File: src/rtl/race_pkg.sv
// rtl/race_pkg.sv - shared screen encoding and width helper for the LED racer controller
package race_pkg;

  typedef enum logic [1:0] {
    SCR_MENU = 2'd0,
    SCR_RACE = 2'd1,
    SCR_END  = 2'd2
  } screen_t;

  // Bits needed to hold values 0..n-1, never less than one bit.
  function automatic int width_of(input int n);
    return (n > 1) ? $clog2(n) : 1;
  endfunction

endpackage

File: src/rtl/race_phase_timer.sv
// rtl/race_phase_timer.sv - clearable phase counter with a run-time terminal count
module race_phase_timer #(
  parameter int W = 5
) (
  input  logic         clk,
  input  logic         rst,
  input  logic         clear,
  input  logic         enable,
  input  logic [W-1:0] limit,
  output logic         done
);

  logic [W-1:0] count;

  // Clear has priority over counting so a restart in the same cycle wins.
  always_ff @(posedge clk) begin
    if (rst || clear) begin
      count <= '0;
    end else if (enable) begin
      count <= count + 1'b1;
    end
  end

  assign done = enable && (count == limit);

endmodule

File: src/rtl/race_game_ctrl.sv
// rtl/race_game_ctrl.sv - MENU/RACE/END game-state controller for NUM_PLAYERS racers
module race_game_ctrl
  import race_pkg::*;
#(
  parameter int NUM_PLAYERS          = 4,
  parameter int MAX_POS              = 109,
  parameter int POS_W                = width_of(MAX_POS + 1),
  parameter int MENU_TIMER_CLK_COUNT = 10,
  parameter int END_TIMER_CLK_COUNT  = 20,
  parameter int IDX_W                = width_of(NUM_PLAYERS)
) (
  input  logic                         clk,
  input  logic                         rst,
  input  logic [NUM_PLAYERS-1:0]       btn_pulse,
  output logic [1:0]                   screen,
  output logic [NUM_PLAYERS-1:0]       ready,
  output logic [NUM_PLAYERS*POS_W-1:0] pos_flat,
  output logic [IDX_W-1:0]             winner,
  output logic                         winner_valid,
  output logic                         update_frame
);

  localparam int TMR_MAX = (MENU_TIMER_CLK_COUNT > END_TIMER_CLK_COUNT) ?
                           MENU_TIMER_CLK_COUNT : END_TIMER_CLK_COUNT;
  localparam int TMR_W = width_of(TMR_MAX);
  localparam logic [TMR_W-1:0] MENU_LAST = TMR_W'(MENU_TIMER_CLK_COUNT - 1);
  localparam logic [TMR_W-1:0] END_LAST  = TMR_W'(END_TIMER_CLK_COUNT - 1);
  localparam logic [POS_W-1:0] POS_MAX   = POS_W'(MAX_POS);
  localparam logic [POS_W-1:0] POS_PRE   = POS_W'(MAX_POS - 1);

  screen_t                scr_q;
  logic                   in_menu, in_race, in_end;
  logic [NUM_PLAYERS-1:0] new_ready, pos_inc, reached;
  logic                   menu_expire, end_expire, any_reach;
  logic                   tmr_clear, tmr_enable, tmr_done;
  logic [TMR_W-1:0]       tmr_limit;
  logic                   frame_change, change_q;
  logic [IDX_W-1:0]       win_idx;

  assign in_menu = (scr_q == SCR_MENU);
  assign in_race = (scr_q == SCR_RACE);
  assign in_end  = (scr_q == SCR_END);

  // Only players not yet ready can join; repeat presses must not restart the countdown.
  assign new_ready   = in_menu ? (btn_pulse & ~ready) : '0;
  assign menu_expire = in_menu && tmr_done && (new_ready == '0);
  assign end_expire  = in_end && tmr_done;
  assign any_reach   = |reached;

  // One timer serves both the MENU countdown and the END hold.
  assign tmr_clear  = (|new_ready) | menu_expire | any_reach | end_expire;
  assign tmr_enable = (in_menu && (|ready)) || in_end;
  assign tmr_limit  = in_end ? END_LAST : MENU_LAST;

  race_phase_timer #(
    .W(TMR_W)
  ) u_timer (
    .clk   (clk),
    .rst   (rst),
    .clear (tmr_clear),
    .enable(tmr_enable),
    .limit (tmr_limit),
    .done  (tmr_done)
  );

  // Any visible change: screen, a ready flag or a position.
  assign frame_change = (|new_ready) | menu_expire | (|pos_inc) | end_expire;

  for (genvar gi = 0; gi < NUM_PLAYERS; gi++) begin : g_player
    logic             rdy_r;
    logic [POS_W-1:0] pos_r;

    assign pos_inc[gi] = in_race && btn_pulse[gi] && rdy_r && (pos_r != POS_MAX);
    assign reached[gi] = pos_inc[gi] && (pos_r == POS_PRE);
    assign ready[gi]   = rdy_r;
    assign pos_flat[gi*POS_W +: POS_W] = pos_r;

    // Per-player join flag and saturating position, wiped when the END screen times out.
    always_ff @(posedge clk) begin
      if (rst || end_expire) begin
        rdy_r <= 1'b0;
        pos_r <= '0;
      end else begin
        if (new_ready[gi]) rdy_r <= 1'b1;
        if (pos_inc[gi])   pos_r <= pos_r + 1'b1;
      end
    end
  end

  // Lowest-numbered player that hits the finish on this edge takes the win.
  always_comb begin
    win_idx = '0;
    for (int i = NUM_PLAYERS - 1; i >= 0; i--) begin
      if (reached[i]) win_idx = IDX_W'(i);
    end
  end

  // Screen FSM plus the delayed redraw request; reset primes an initial draw.
  always_ff @(posedge clk) begin
    if (rst) begin
      scr_q        <= SCR_MENU;
      winner       <= '0;
      winner_valid <= 1'b0;
      change_q     <= 1'b1;
      update_frame <= 1'b0;
    end else begin
      change_q     <= frame_change;
      update_frame <= change_q;
      case (scr_q)
        SCR_MENU: if (menu_expire) scr_q <= SCR_RACE;
        SCR_RACE: begin
          if (any_reach) begin
            scr_q        <= SCR_END;
            winner       <= win_idx;
            winner_valid <= 1'b1;
          end
        end
        SCR_END: begin
          if (end_expire) begin
            scr_q        <= SCR_MENU;
            winner       <= '0;
            winner_valid <= 1'b0;
          end
        end
        default: scr_q <= SCR_MENU;
      endcase
    end
  end

  assign screen = scr_q;

endmodule

File: config.mk
export PLATFORM = ihp-sg13g2
export DESIGN_NAME = race_game_ctrl
export DESIGN_NICKNAME = d
export VERILOG_FILES = /design/src/rtl/race_pkg.sv /design/src/rtl/race_phase_timer.sv /design/src/rtl/race_game_ctrl.sv
export SDC_FILE = /design/constraint.sdc
export NUM_CORES = 1
export LEC_CHECK = 0
export ABC_AREA = 1
export BUFFER_PORTS_ARGS = -buffer_cell sg13g2_buf_2
export CORE_AREA = 24 24 123 102
export DETAILED_ROUTE_END_ITERATION = 10
export DIE_AREA = 0 0 147 126
export PLACE_DENSITY = 0.85
export SETUP_SLACK_MARGIN = 0.02
export SLEW_MARGIN = 20
export SYNTH_ARGS = -nofsm -noshare
export SYNTH_HDL_FRONTEND = slang
export SYNTH_HIERARCHICAL = 1
export SYNTH_SLANG_ARGS = --single-unit
File: constraint.sdc
create_clock -name clk -period 2.5 [get_ports clk]
set_input_delay 0 -clock clk [delete_from_list [all_inputs] [get_ports clk]]
set_output_delay 0 -clock clk [all_outputs]
set_load 0.01 [all_outputs]
# Word-level counts from Yosys, hierarchy flattened
# Index checks and enable logic that the tools add are counted.
[word_totals]
reg_bits = 44
input_bits = 6
output_inout_bits = 38
wordCells = 88
[op_classes]
n_addsub = 5
eq_ne = 14
mux = 15
n_bitwise = 7
reduce_logical = 33
[ops]
columns = ["op", "count"]
rows = [
  ["adder 7 x 1 -> 7 bit (second input constant)", 4],
  ["equality test 7 bit (second input constant)", 4],
  ["inequality test 7 bit (second input constant)", 4],
  ["logical AND 1 bit", 21],
  ["two-way mux 2 bit", 8],
  ["OR reduction 4 bit", 4],
  ["inequality test 2 x 1 -> 1 bit (second input constant)", 3],
  ["one-hot mux 2 bit (3 select lines)", 1],
  ["AND reduction 3 bit", 2],
  ["adder 5 x 1 -> 5 bit (second input constant)", 1],
  ["equality test 5 bit", 1],
  ["two-way mux 5 bit", 1],
  ["bitwise OR 1 bit", 5],
  ["bitwise AND 4 bit", 1],
  ["logical NOT 4 bit", 1],
  ["two-way mux 4 bit", 1],
  ["NOT 4 bit", 1],
  ["one-hot mux 2 bit (2 select lines)", 1],
  ["logical OR 1 bit", 3],
  ["equality test 2 x 1 -> 1 bit (second input constant)", 1],
  ["equality test 2 bit (second input constant)", 1],
  ["logical NOT 2 bit", 1],
  ["two-way mux 1 bit", 2],
  ["one-hot mux 1 bit (2 select lines)", 1],
  ["nonzero test 2 bit", 1],
]

# Longest topological paths before layout
# Gate-level depths: netlist of the first run.
[logic_depth]
depth_word = 11
ltp_mapped = 13
depth_no_buf = 13

# Cells and area by module
# Netlist of the first run, hierarchy kept.
[by_module_without_submodules]
columns = ["mod", "instances", "cells_each", "area_per_inst_um2", "seq_area_each_um2"]
rows = [
  ["race_game_ctrl", 1, 271, 3799.4, 1910.6],
  ["race_phase_timer", 1, 41, 558.8, 244.9],
]

# Worst setup path before layout of the first run
# Ideal clock, no wire load.
[synth_path]
path_kind = "reg2reg"
startpoint = "register scr_q[1], in the netlist screen[1]"
endpoint = "register g_player[3].pos_r[1]"
setup_ns = 0.136
arrival_time_ns = 1.216
t_required_ns = 2.364
path_slack_ns = 1.148
stages_incl_launch_ff = 13
path_buffers = 1
period_less_slack_ns = 1.352
cell_sequence = "dfrbpq_1 > nor4_1 > a21oi_1 > inv_1 > a21oi_1 > nand3_1 > nor2_1 > inv_1 > nor2_1 > nor2_2 > inv_1 > buf_2 > a221oi_1"
[synth_via]
elab_chain_len = 6
word_cells_on_any_way = 13
cone_classes = "eq/ne: 3; mux: 1; reduce/logical: 9"
[synth_rtl]
columns = ["item", "line_no", "rtl"]
rows = [
  ["start, declared", "race_game_ctrl.sv:31", "screen_t scr_q;"],
  ["start signal, assigned", "race_game_ctrl.sv:101", "scr_q <= SCR_MENU;"],
  ["start signal, assigned", "race_game_ctrl.sv:110", "SCR_MENU: if (menu_expire) scr_q <= SCR_RACE;"],
  ["start signal, assigned", "race_game_ctrl.sv:113", "scr_q <= SCR_END;"],
  ["logical NOT 2 bit", "race_game_ctrl.sv:40", "assign in_menu = (scr_q == SCR_MENU);"],
  ["logical AND 1 bit", "race_game_ctrl.sv:52", "assign tmr_enable = (in_menu && (|ready)) || in_end;"],
  ["logical OR 1 bit *", "race_game_ctrl.sv:52", ""],
  ["named net tmr_enable", "race_game_ctrl.sv:35", "logic tmr_clear, tmr_enable, tmr_done;"],
  ["logical AND 1 bit *", "race_phase_timer.sv:24", "assign done = enable && (count == limit);"],
  ["named net tmr_done", "race_game_ctrl.sv:35", ""],
  ["logical AND 1 bit *", "race_game_ctrl.sv:47", "assign end_expire = in_end && tmr_done;"],
  ["logical OR 1 bit *", "race_game_ctrl.sv:80", "if (rst || end_expire) begin"],
  ["end signal, assigned", "race_game_ctrl.sv:85", "if (pos_inc[gi]) pos_r <= pos_r + 1'b1;"],
  ["end, declared", "race_game_ctrl.sv:71", "logic [POS_W-1:0] pos_r;"],
]
# Mark *: on every way through the listed nets, which the timed path passes. The rest lies on a longest branch.
# A chain may end at the register's enable or synchronous reset.

# Final worst setup path of the first run
[layout_path]
startpoint = "register scr_q[1], in the netlist screen[1]"
endpoint = "register g_player[1].pos_r[3]"
[layout_via]
elab_chain_len = 6
word_cells_on_any_way = 13
cone_classes = "eq/ne: 3; mux: 1; reduce/logical: 9"
[layout_rtl]
columns = ["item", "line_no"]
rows = [
  ["logical NOT 2 bit", "race_game_ctrl.sv:40"],
  ["logical AND 1 bit", "race_game_ctrl.sv:52"],
  ["logical OR 1 bit *", "race_game_ctrl.sv:52"],
  ["named net tmr_enable", "race_game_ctrl.sv:35"],
  ["logical AND 1 bit *", "race_phase_timer.sv:24"],
  ["named net tmr_done", "race_game_ctrl.sv:35"],
  ["logical AND 1 bit *", "race_game_ctrl.sv:47"],
  ["logical OR 1 bit *", "race_game_ctrl.sv:80"],
  ["end signal, assigned", "race_game_ctrl.sv:85"],
  ["end, declared", "race_game_ctrl.sv:71"],
]
# Marks and branches as above.

==> results_dict.tcl, run 1 <==
set metrics [dict create \
    metal4_length_microns 92 \
    area_growth_pct 21.2 \
    timing_worst_setup_path_type "register to register" \
    final_layout_size_suffix_gt1_frac 0.188 \
    synthSimpleGateAreaFrac 0.328 \
    cts.sinks 44 \
    synth_compound_area_frac 0.0795 \
    cts_setup_buffers 0 \
    initial_core_util 0.614 \
    clk_latency_ps 230 \
    worstMarginPinSlew_ps 235 \
    first_pass_iters 4 \
    postCtsHoldBufs 5 \
    setup_viol 0 \
    timing.rr.start "screen[1]" \
    crit_cells 13 \
    post-route-period-util 0.702 \
    dieWidth_microns 147 \
    placementRows 19 \
    critPathCaptureType "register" \
    wl_metal3_mm 3.87 \
    grt_pass1_vias 2223 \
    crit_required_ps 2610 \
    start_kind "register" \
    wl_metal2_mm 4.10 \
    ys_warn_count 4 \
    rsz0062_at_grt "false" \
    synth-xor-area-share 0.0167 \
    hold_path_class "register to register" \
    hold_viol_final 0 \
    synth_seq_cells 44 \
    antenna_found_initial 0 \
    crit_top_cell "inv_1" \
    routed_wl_mm 8.05 \
    drv_cap 0 \
    power_density_nw_per_um2 247 \
    crit_path_max_fanout 8 \
    slowest_delay_ps 260 \
    wl_per_cell_microns 19.4 \
    drc_errors 0 \
    worst_slack_ps 746 \
    synth_top_flop_cell "dfrbpq_1" \
    portBuffers 43 \
    core_sq_um 7100 \
    clock_skew_ps 7.53 \
    gp_congestion 0.513 \
    cts_max_level 3 \
    die_area_sq_um 18500 \
    synth_comb_area_leader "simple AND/OR/NAND/NOR gates" \
    io_pins 44 \
    cp_slowest_cell "dfrbpq_1" \
    reg2reg_depth 13 \
    final_util 0.744 \
    cp_num_buf_inv 5 \
    drv_fanout 0 \
    dpl.hpwl_mm 6.54 \
    relSlewSlack 0.906 \
    clockRootBuffer "buf_4" \
    cp-startpoint "screen[1]" \
    gr-total-overflow 0 \
    peakVddDrop_mv 3.10 \
    layout.nets 419 \
    grt_pass1_wl_mm 13.1 \
    leakagePower_nw 135 \
    cts_tree "done" \
    synth.area.mux_share 0 \
    final_common_cell "inv_1" \
    r2r-end "g_player[1].pos_r[3]" \
    timing.setup.tns_ps 0 \
    final-max-slew-violation-count 0 \
    r2r_slack_ps 750 \
    path_cells "nor4_1 -> a21oi_1 -> inv_1 -> a21oi_1 -> nand3_1 -> nor2_1 -> inv_1 -> nor2_1 -> nor2_2 -> inv_1 -> buf_1 -> buf_1 -> nor3_1" \
    worstPathArrival_ps 1860 \
    grt_max_degree 9 \
    tapCellCount 0 \
    min_period_ps 1750 \
    antenna_cells 0 \
    timing.fmax_ghz 0.570 \
    netlist_area_sq_um 4360 \
    post-place-ws_ps 768 \
    syn_inst 312 \
    antenna_left 0 \
    cts_buffers 9 \
    status "complete, no violations" \
    syn_avg_cell_area_sq_um 14.0 \
    layout_common_cells "53 x inv_1, 48 x nand2_1, 45 x tiehi" \
    cts.repair.resized 0 \
    num_vias 2111 \
    crit_family "simple AND/OR/NAND/NOR gates" \
    grt_usage 0.0620 \
    die_y_microns 126 \
    synth_cell_type_count 28 \
    max-clock-path-buffers 2 \
    viasPerCell 5.09 \
    drt_first_iter_violations 173 \
    clk_pin_slew_ps 50 \
    crit_end "g_player[1].pos_r[3]" \
    seq_area_frac_synth 0.495 \
]
==> metal layers <==
layer   track usage  vias to the layer above  share of wire
Metal5            0                        -              0
Metal1            -                     1176              -
Metal2        0.145                      906           0.51
Metal4            0                        0          0.011
Metal3        0.107                       29           0.48
==> worst register-to-register path, stage delays in order, from the launching register on <==
cell and delay (ps):
dfrbpq_1 260, nor4_1 90, a21oi_1 160, inv_1 70, a21oi_1 80, nand3_1 100
nor2_1 120, inv_1 50, nor2_1 100, nor2_2 90, inv_1 60, buf_1 170
buf_1 210, nor3_1 90
==> cells in the mapped netlist, drive strengths merged, types with 2 or more instances <==
cell / instances / share of area
nor2: 50 / 0.090
dfrbpq: 44 / 0.49
a21oi: 27 / 0.056
nand2: 57 / 0.10
o21ai: 8 / 0.017
nand3: 18 / 0.037
tiehi: 2 / 0.0033
xnor2: 2 / 0.0067
nor4: 3 / 0.0075
buf: 6 / 0.011
nor2b: 8 / 0.018
a221oi: 2 / 0.0067
nand2b: 3 / 0.0075
inv: 51 / 0.065
nor3: 24 / 0.057
xor2: 3 / 0.010
==> cell families (layout without fill, tap and decap cells) <==
kind of cell | Yosys count | count (layout)
and+or+nand+nor | 166 | 166
other | 3 | 47
DFF | 44 | 44
xor gates and xnor gates | 5 | 5
AOI/OAI and AO/OA | 37 | 37
buffers and inverters | 57 | 116
==> metrics by stage <==
stage | hold WS, ps | total power [mW] | instances | area [sq um]
after floorplan | 52.7 | 1.00 | 356 | 4680
after CTS | 277 | 1.31 | 415 | 5280
after global routing | 291 | 1.35 | 415 | 5280
after global placement | 194 | 1.02 | 397 | 5050
after detailed placement | 199 | 1.02 | 397 | 5050
final | 273 | 1.31 | 415 | 5280
==> flip-flops by register name (all words and copies together) (netlist names) <==
name,flops
screen,2
winner,2
update_frame,1
u_timer/count,5
g_player.pos_r,28
winner_valid,1
g_player.rdy_r,4
change_q,1
==> worst min path at each step <==
| stage | startpoint | to | slack (ps) | cells after the start |
|---|---|---|---|---|
| after floorplan | rst | screen[0] | 50 | 1 |
| after global placement | rst | update_frame | 190 | 2 |
| after detailed placement | rst | screen[0] | 200 | 2 |
| after CTS | change_q | update_frame | 280 | 1 |
| after global routing | change_q | update_frame | 290 | 1 |
| final | change_q | update_frame | 270 | 1 |
==> final cells by class <==
type / instances / area (sq um)
clock inverters: 4 / 21.8
tie cells: 47 / 341
inverters: 51 / 285
multi-input cells: 208 / 1850
repair buffers: 52 / 501
clock buffers: 9 / 131
flip-flops and latches: 44 / 2160
fillers: 337 / 1820
==> report_power, final <==
part           internal [mW]  total (mW)  switching (mW)
clock network          0.137       0.294           0.157
registers              0.957       0.960         0.00366
logic                 0.0184      0.0524          0.0340
Note: power is estimated with default switching activity, not from simulation.
==> run 2: changes to the inputs <==
CORE_AREA = 24 24 132 109   (was 24 24 123 102)
DIE_AREA = 0 0 156 133   (was 0 0 147 126)
PLACE_DENSITY = 0.76   (was 0.85)
clock period = 1.6 ns   (was 2.5 ns; I/O delays follow)
==> run 2 against run 1 <==
Net effect:
- clock skew shrank 2.1 ps
- largest power group unchanged
- clock-buffer cell count is the same
- sequential power grew 56%
- core utilization shrank 12 points
- cell count grew 0.24%
- largest cell class unchanged
- die area grew 12%
- critical path type unchanged
==> results_dict.tcl, run 2 (synthesized netlist as in run 1, its figures left out) <==
set metrics [dict create \
    crit_cells 11 \
    leakagePower_nw 220 \
    start_kind "register" \
    power_mw 2.04 \
    combPwrFrac 0.041 \
    timing.fmax_ghz 0.689 \
    drv_cap 0 \
    crit_required_ps 1710 \
    cts_setup_buffers 0 \
    status "complete, no violations" \
    cp_slowest_cell "dfrbpq_1" \
    p_sw_frac 0.146 \
    cts_buffers 9 \
    placementRows 21 \
    gr-usage-metal4 0 \
    reg2reg_depth 11 \
    relSlewSlack 0.911 \
    final-max-slew-violation-count 0 \
    setup_viol 0 \
    grt_pass1_vias 2203 \
    antenna_left 0 \
    p_int_mw 1.74 \
    timing.setup.tns_ps 0 \
    placed_cells 398 \
    use_metal3 0.0991 \
    area_growth_pct 22.1 \
    power_density_nw_per_um2 383 \
    metal4_length_microns 234 \
    tapCellCount 0 \
    clk_pin_slew_ps 50 \
    peakVddDrop_mv 3.80 \
    hold_path_depth 1 \
    clockRootBuffer "buf_4" \
    largest_register "g_player.pos_r" \
    min_period_ps 1450 \
    grt_usage 0.0572 \
    fin_hold_ws_ps 262 \
    worstMarginPinSlew_ps 223 \
    dpl.hpwl_mm 6.70 \
    power.switching_mw 0.298 \
    drv_fanout 0 \
    cts_max_level 3 \
    first_pass_iters 4 \
    drc_errors 0 \
    critPathCaptureType "register" \
    antenna_found_initial 0 \
    layout_common_cells "53 x inv_1, 48 x nand2_1, 45 x tiehi, 45 x buf_2, 43 x dfrbpq_1" \
    drt_first_iter_violations 133 \
    dieWidth_microns 156 \
    slowest_delay_ps 240 \
    antenna_cells 0 \
    hp-start "change_q" \
    routed_wl_mm 8.16 \
    timing.rr.start "screen[0]" \
    cp-startpoint "screen[0]" \
    cts.sinks 44 \
    die_y_microns 133 \
    worstPathArrival_ps 1560 \
    hold_viol_final 0 \
    cp_num_buf_inv 4 \
    core_sq_um 8570 \
    p_clk_frac 0.221 \
    die_area_sq_um 20700 \
    gp_congestion 0.512 \
    path_cells "nor2_1 -> inv_1 -> a21oi_1 -> nand3_1 -> nor2_1 -> inv_1 -> nor2_1 -> nor2_2 -> inv_1 -> buf_2 -> a221oi_1" \
    crit_path_max_fanout 8 \
    gr-total-overflow 0 \
    grt_max_degree 9 \
    top_regs "g_player.pos_r: 28 flops, u_timer/count: 5 flops, g_player.rdy_r: 4 flops" \
    final_common_cell "inv_1" \
    initial_core_util 0.508 \
    grt_use_metal2 0.133 \
    viasPerCell 5.14 \
    wl_per_cell_microns 19.6 \
    portBuffers 43 \
    num_vias 2139 \
    timing_worst_setup_path_type "register to register" \
    io_pins 44 \
    max-clock-path-buffers 2 \
    hold_path_class "register to register" \
    wl_metal2_mm 4.04 \
    post-route-period-util 0.907 \
    final_util 0.621 \
    fin_cells 416 \
    rsz0062_at_grt "false" \
    wl_metal3_mm 3.88 \
    crit_family "simple AND/OR/NAND/NOR gates" \
    grt_pass1_wl_mm 13.3 \
    grt_busiest_layer "Metal2" \
    fillers 485 \
    seq_power_share 0.737 \
    clock_skew_ps 5.40 \
    cts_tree "done" \
    largest_reg_flops 28 \
    layout.nets 420 \
    clk_latency_ps 230 \
    final_layout_size_suffix_gt1_frac 0.202 \
]
-- run 2: final cells by class --
| type | instances | area [sq um] | share of cell area |
|---|---|---|---|
| sequential | 44 | 2160 | 0.406 |
| multi-input combinational | 208 | 1870 | 0.351 |
| timing repair buffer | 53 | 519 | 0.0975 |
| tie | 47 | 341 | 0.0641 |
| inverter | 51 | 285 | 0.0535 |
| clock buffer | 9 | 131 | 0.0246 |
| clock inverter | 4 | 21.8 | 0.00409 |
-- run 2: power by group through the flow --
stage,clock (mW),combinational (mW),sequential [mW]
floorplan,0,0.0501,1.52
global placement,0,0.0705,1.52
detailed placement,0,0.0715,1.52
CTS,0.468,0.0789,1.50
global route,0.514,0.0961,1.50
finish,0.451,0.0843,1.50
-- run 2: stage by stage --
step | setup WS [ps] | cell area [sq um]
after floorplan | 248 | 4680
after global placement | 135 | 5060
after detailed placement | 73.0 | 5060
after CTS | 65.0 | 5290
after global routing | 22.7 | 5320
final | 149 | 5320
-- run 2: worst register-to-register path: stages (launching register included) --
cell and delay, ps:
dfrbpq_1 240, nor2_1 170, inv_1 100, a21oi_1 90, nand3_1 70, nor2_1 120, inv_1 50, nor2_1 100
nor2_2 70, inv_1 110, buf_2 150, a221oi_1 50
-- run 2: repair_timing --
action / 4_1_cts / 5_1_grt
resized for setup: 0 / 7
endpoints found under the hold margin: 9 / 0
endpoints found under the setup margin: 0 / 28
hold buffers: 5 / 0
-- run 2: per-layer routing --
metal,share of wire,vias up
Metal1,-,1182
Metal2,0.50,928
Metal3,0.48,29
Metal4,0.029,0
Metal5,0,-
-- run 2: final timing paths --
kind	to	slack (ps)
setup / recovery	g_player[3].pos_r[1]	150
hold / removal	update_frame	260
setup reg to reg	g_player[3].pos_r[1]	150
hold reg to reg	update_frame	260
==> run 3: changes to the inputs <==
RECOVER_POWER = 100   (was unset)
==> run 3 against run 2 <==
Net effect:
- cell count did not move
- combinational power down 3.4%
- final area down 1.5%
==> results_dict.tcl, run 3 (synthesized netlist as in run 1, its figures left out) <==
set metrics [dict create \
    status "complete, no violations" \
    critPathCaptureType "register" \
    drc_errors 0 \
    clockRootBuffer "buf_4" \
    largest_register "g_player.pos_r" \
    cts_max_level 3 \
    num_vias 2147 \
    area_growth_pct 20.2 \
    final_util 0.611 \
    worstPathArrival_ps 1560 \
    wl_per_cell_microns 19.6 \
    grt_pass1_wl_mm 13.3 \
    rsz0062_at_grt "false" \
    slowest_delay_ps 230 \
    clock_skew_ps 5.52 \
    top_regs "g_player.pos_r: 28 flops, u_timer/count: 5 flops, g_player.rdy_r: 4 flops" \
    timing.rr.start "screen[0]" \
    crit_path_max_fanout 8 \
    final_common_cell "inv_1" \
    cts.sinks 44 \
    hold_path_class "register to register" \
    hp-start "change_q" \
    combPwrFrac 0.040 \
    p_clk_frac 0.221 \
    grt_busiest_layer "Metal2" \
    routed_wl_mm 8.13 \
    cp-startpoint "screen[0]" \
    cts_tree "done" \
    gp_congestion 0.512 \
    crit_required_ps 1710 \
    multiInputGateArea_sq_um 1850 \
    die_area_sq_um 20700 \
    largest_reg_flops 28 \
    gr-usage-metal4 0 \
    layout_common_cells "53 x inv_1, 50 x nand2_1, 45 x tiehi" \
    cp_num_buf_inv 4 \
    final-max-slew-violation-count 0 \
    hold_viol_final 0 \
    core_sq_um 8570 \
    timing_worst_setup_path_type "register to register" \
    power_density_nw_per_um2 388 \
    viasPerCell 5.16 \
    regArea_sq_um 2160 \
    relSlewSlack 0.911 \
    setup_viol 0 \
    dpl.hpwl_mm 6.70 \
    post-route-period-util 0.907 \
    max-clock-path-buffers 2 \
    cp_slowest_cell "dfrbpq_1" \
    grt_usage 0.0572 \
    leakagePower_nw 218 \
    timing.fmax_ghz 0.689 \
    timing.setup.tns_ps 0 \
    start_kind "register" \
    min_period_ps 1450 \
    drt_first_iter_violations 152 \
    antenna_found_initial 0 \
    crit_family "simple AND/OR/NAND/NOR gates" \
    p_sw_frac 0.145 \
    die_y_microns 133 \
    initial_core_util 0.508 \
    fin_hold_ws_ps 262 \
    fillers 501 \
    clk_latency_ps 230 \
    antenna_cells 0 \
    grt_use_metal2 0.133 \
    path_cells "nor2_1 -> inv_1 -> a21oi_1 -> nand3_1 -> nor2_1 -> inv_1 -> nor2_1 -> nor2_2 -> inv_1 -> buf_2 -> a221oi_1" \
    placementRows 21 \
    cts_buffers 9 \
    clk_pin_slew_ps 50 \
    drv_cap 0 \
    grt_pass1_vias 2203 \
    io_pins 44 \
    use_metal3 0.0991 \
    layout.nets 420 \
    drv_fanout 0 \
    antenna_left 0 \
    tapCellCount 0 \
    p_int_mw 1.74 \
    seq_power_share 0.739 \
    portBuffers 43 \
    grt_max_degree 9 \
    peakVddDrop_mv 2.89 \
    gr-total-overflow 0 \
    first_pass_iters 4 \
    final_layout_size_suffix_gt1_frac 0.103 \
    power.switching_mw 0.296 \
    dieWidth_microns 156 \
    worstMarginPinSlew_ps 222 \
]
-- run 3: cell count changes in the layout (fill, tap and decap cells not counted) --
| cell | delta |
|---|---|
| buf_1 | +38 |
| buf_2 | -38 |
| nand2_1 | +2 |
| nand2_2 | -2 |
| nor2_1 | +1 |
| nor2_2 | -1 |
-- run 3: path summary, 6_finish.rpt --
path                               end  slack, ps  depth (start not counted)
setup / recovery  g_player[3].pos_r[1]        150                         11
hold / removal            update_frame        260                          1
setup reg to reg  g_player[3].pos_r[1]        150                         11
hold reg to reg           update_frame        260                          1
-- run 3: area by class of cell --
type,instances,area share
clock buffers,9,0.0249
repair buffers,53,0.0859
multi-input cells,208,0.354
inverters,51,0.0544
flip-flops and latches,44,0.412
clock inverters,4,0.00416
tie cells,47,0.0651
-- run 3: routing by layer --
metal   vias to the layer above  routed length, microns
Metal5                        -                       0
Metal1                     1183                       -
Metal3                       28                    3870
Metal4                        0                     148
Metal2                      936                    4120
-- run 3: power by group through the flow --
stage	Combinational, mW	Clock [mW]	Sequential [mW]
floorplan	0.0501	0	1.52
global placement	0.0705	0	1.52
detailed placement	0.0715	0	1.52
CTS	0.0789	0.468	1.50
global route	0.0936	0.514	1.50
finish	0.0814	0.450	1.50
-- run 3: worst reg2reg max path: stages (launching register included) --
cell	delay [ps]
dfrbpq_1	230
nor2_1	160
inv_1	100
a21oi_1	90
nand3_1	70
nor2_1	120
inv_1	50
nor2_1	100
nor2_2	70
inv_1	120
buf_2	150
a221oi_1	50
-- run 3: repair_timing --
| item | CTS | global route |
|---|---|---|
| endpoints found under the hold margin | 9 | 0 |
| hold buffers | 5 | 0 |
| gates resized for setup | 0 | 7 |
| endpoints found under the setup margin | 0 | 28 |
| setup buffers | 0 | 0 |
-- run 3: through the flow --
step	power [mW]	area, sq um	cells	setup slack (ps)
after detailed placement	1.59	5060	398	73.0
after global placement	1.59	5060	398	135
final	2.03	5240	416	148
after floorplan	1.57	4680	356	248
after global routing	2.11	5240	416	22.5
after CTS	2.05	5290	416	65.0
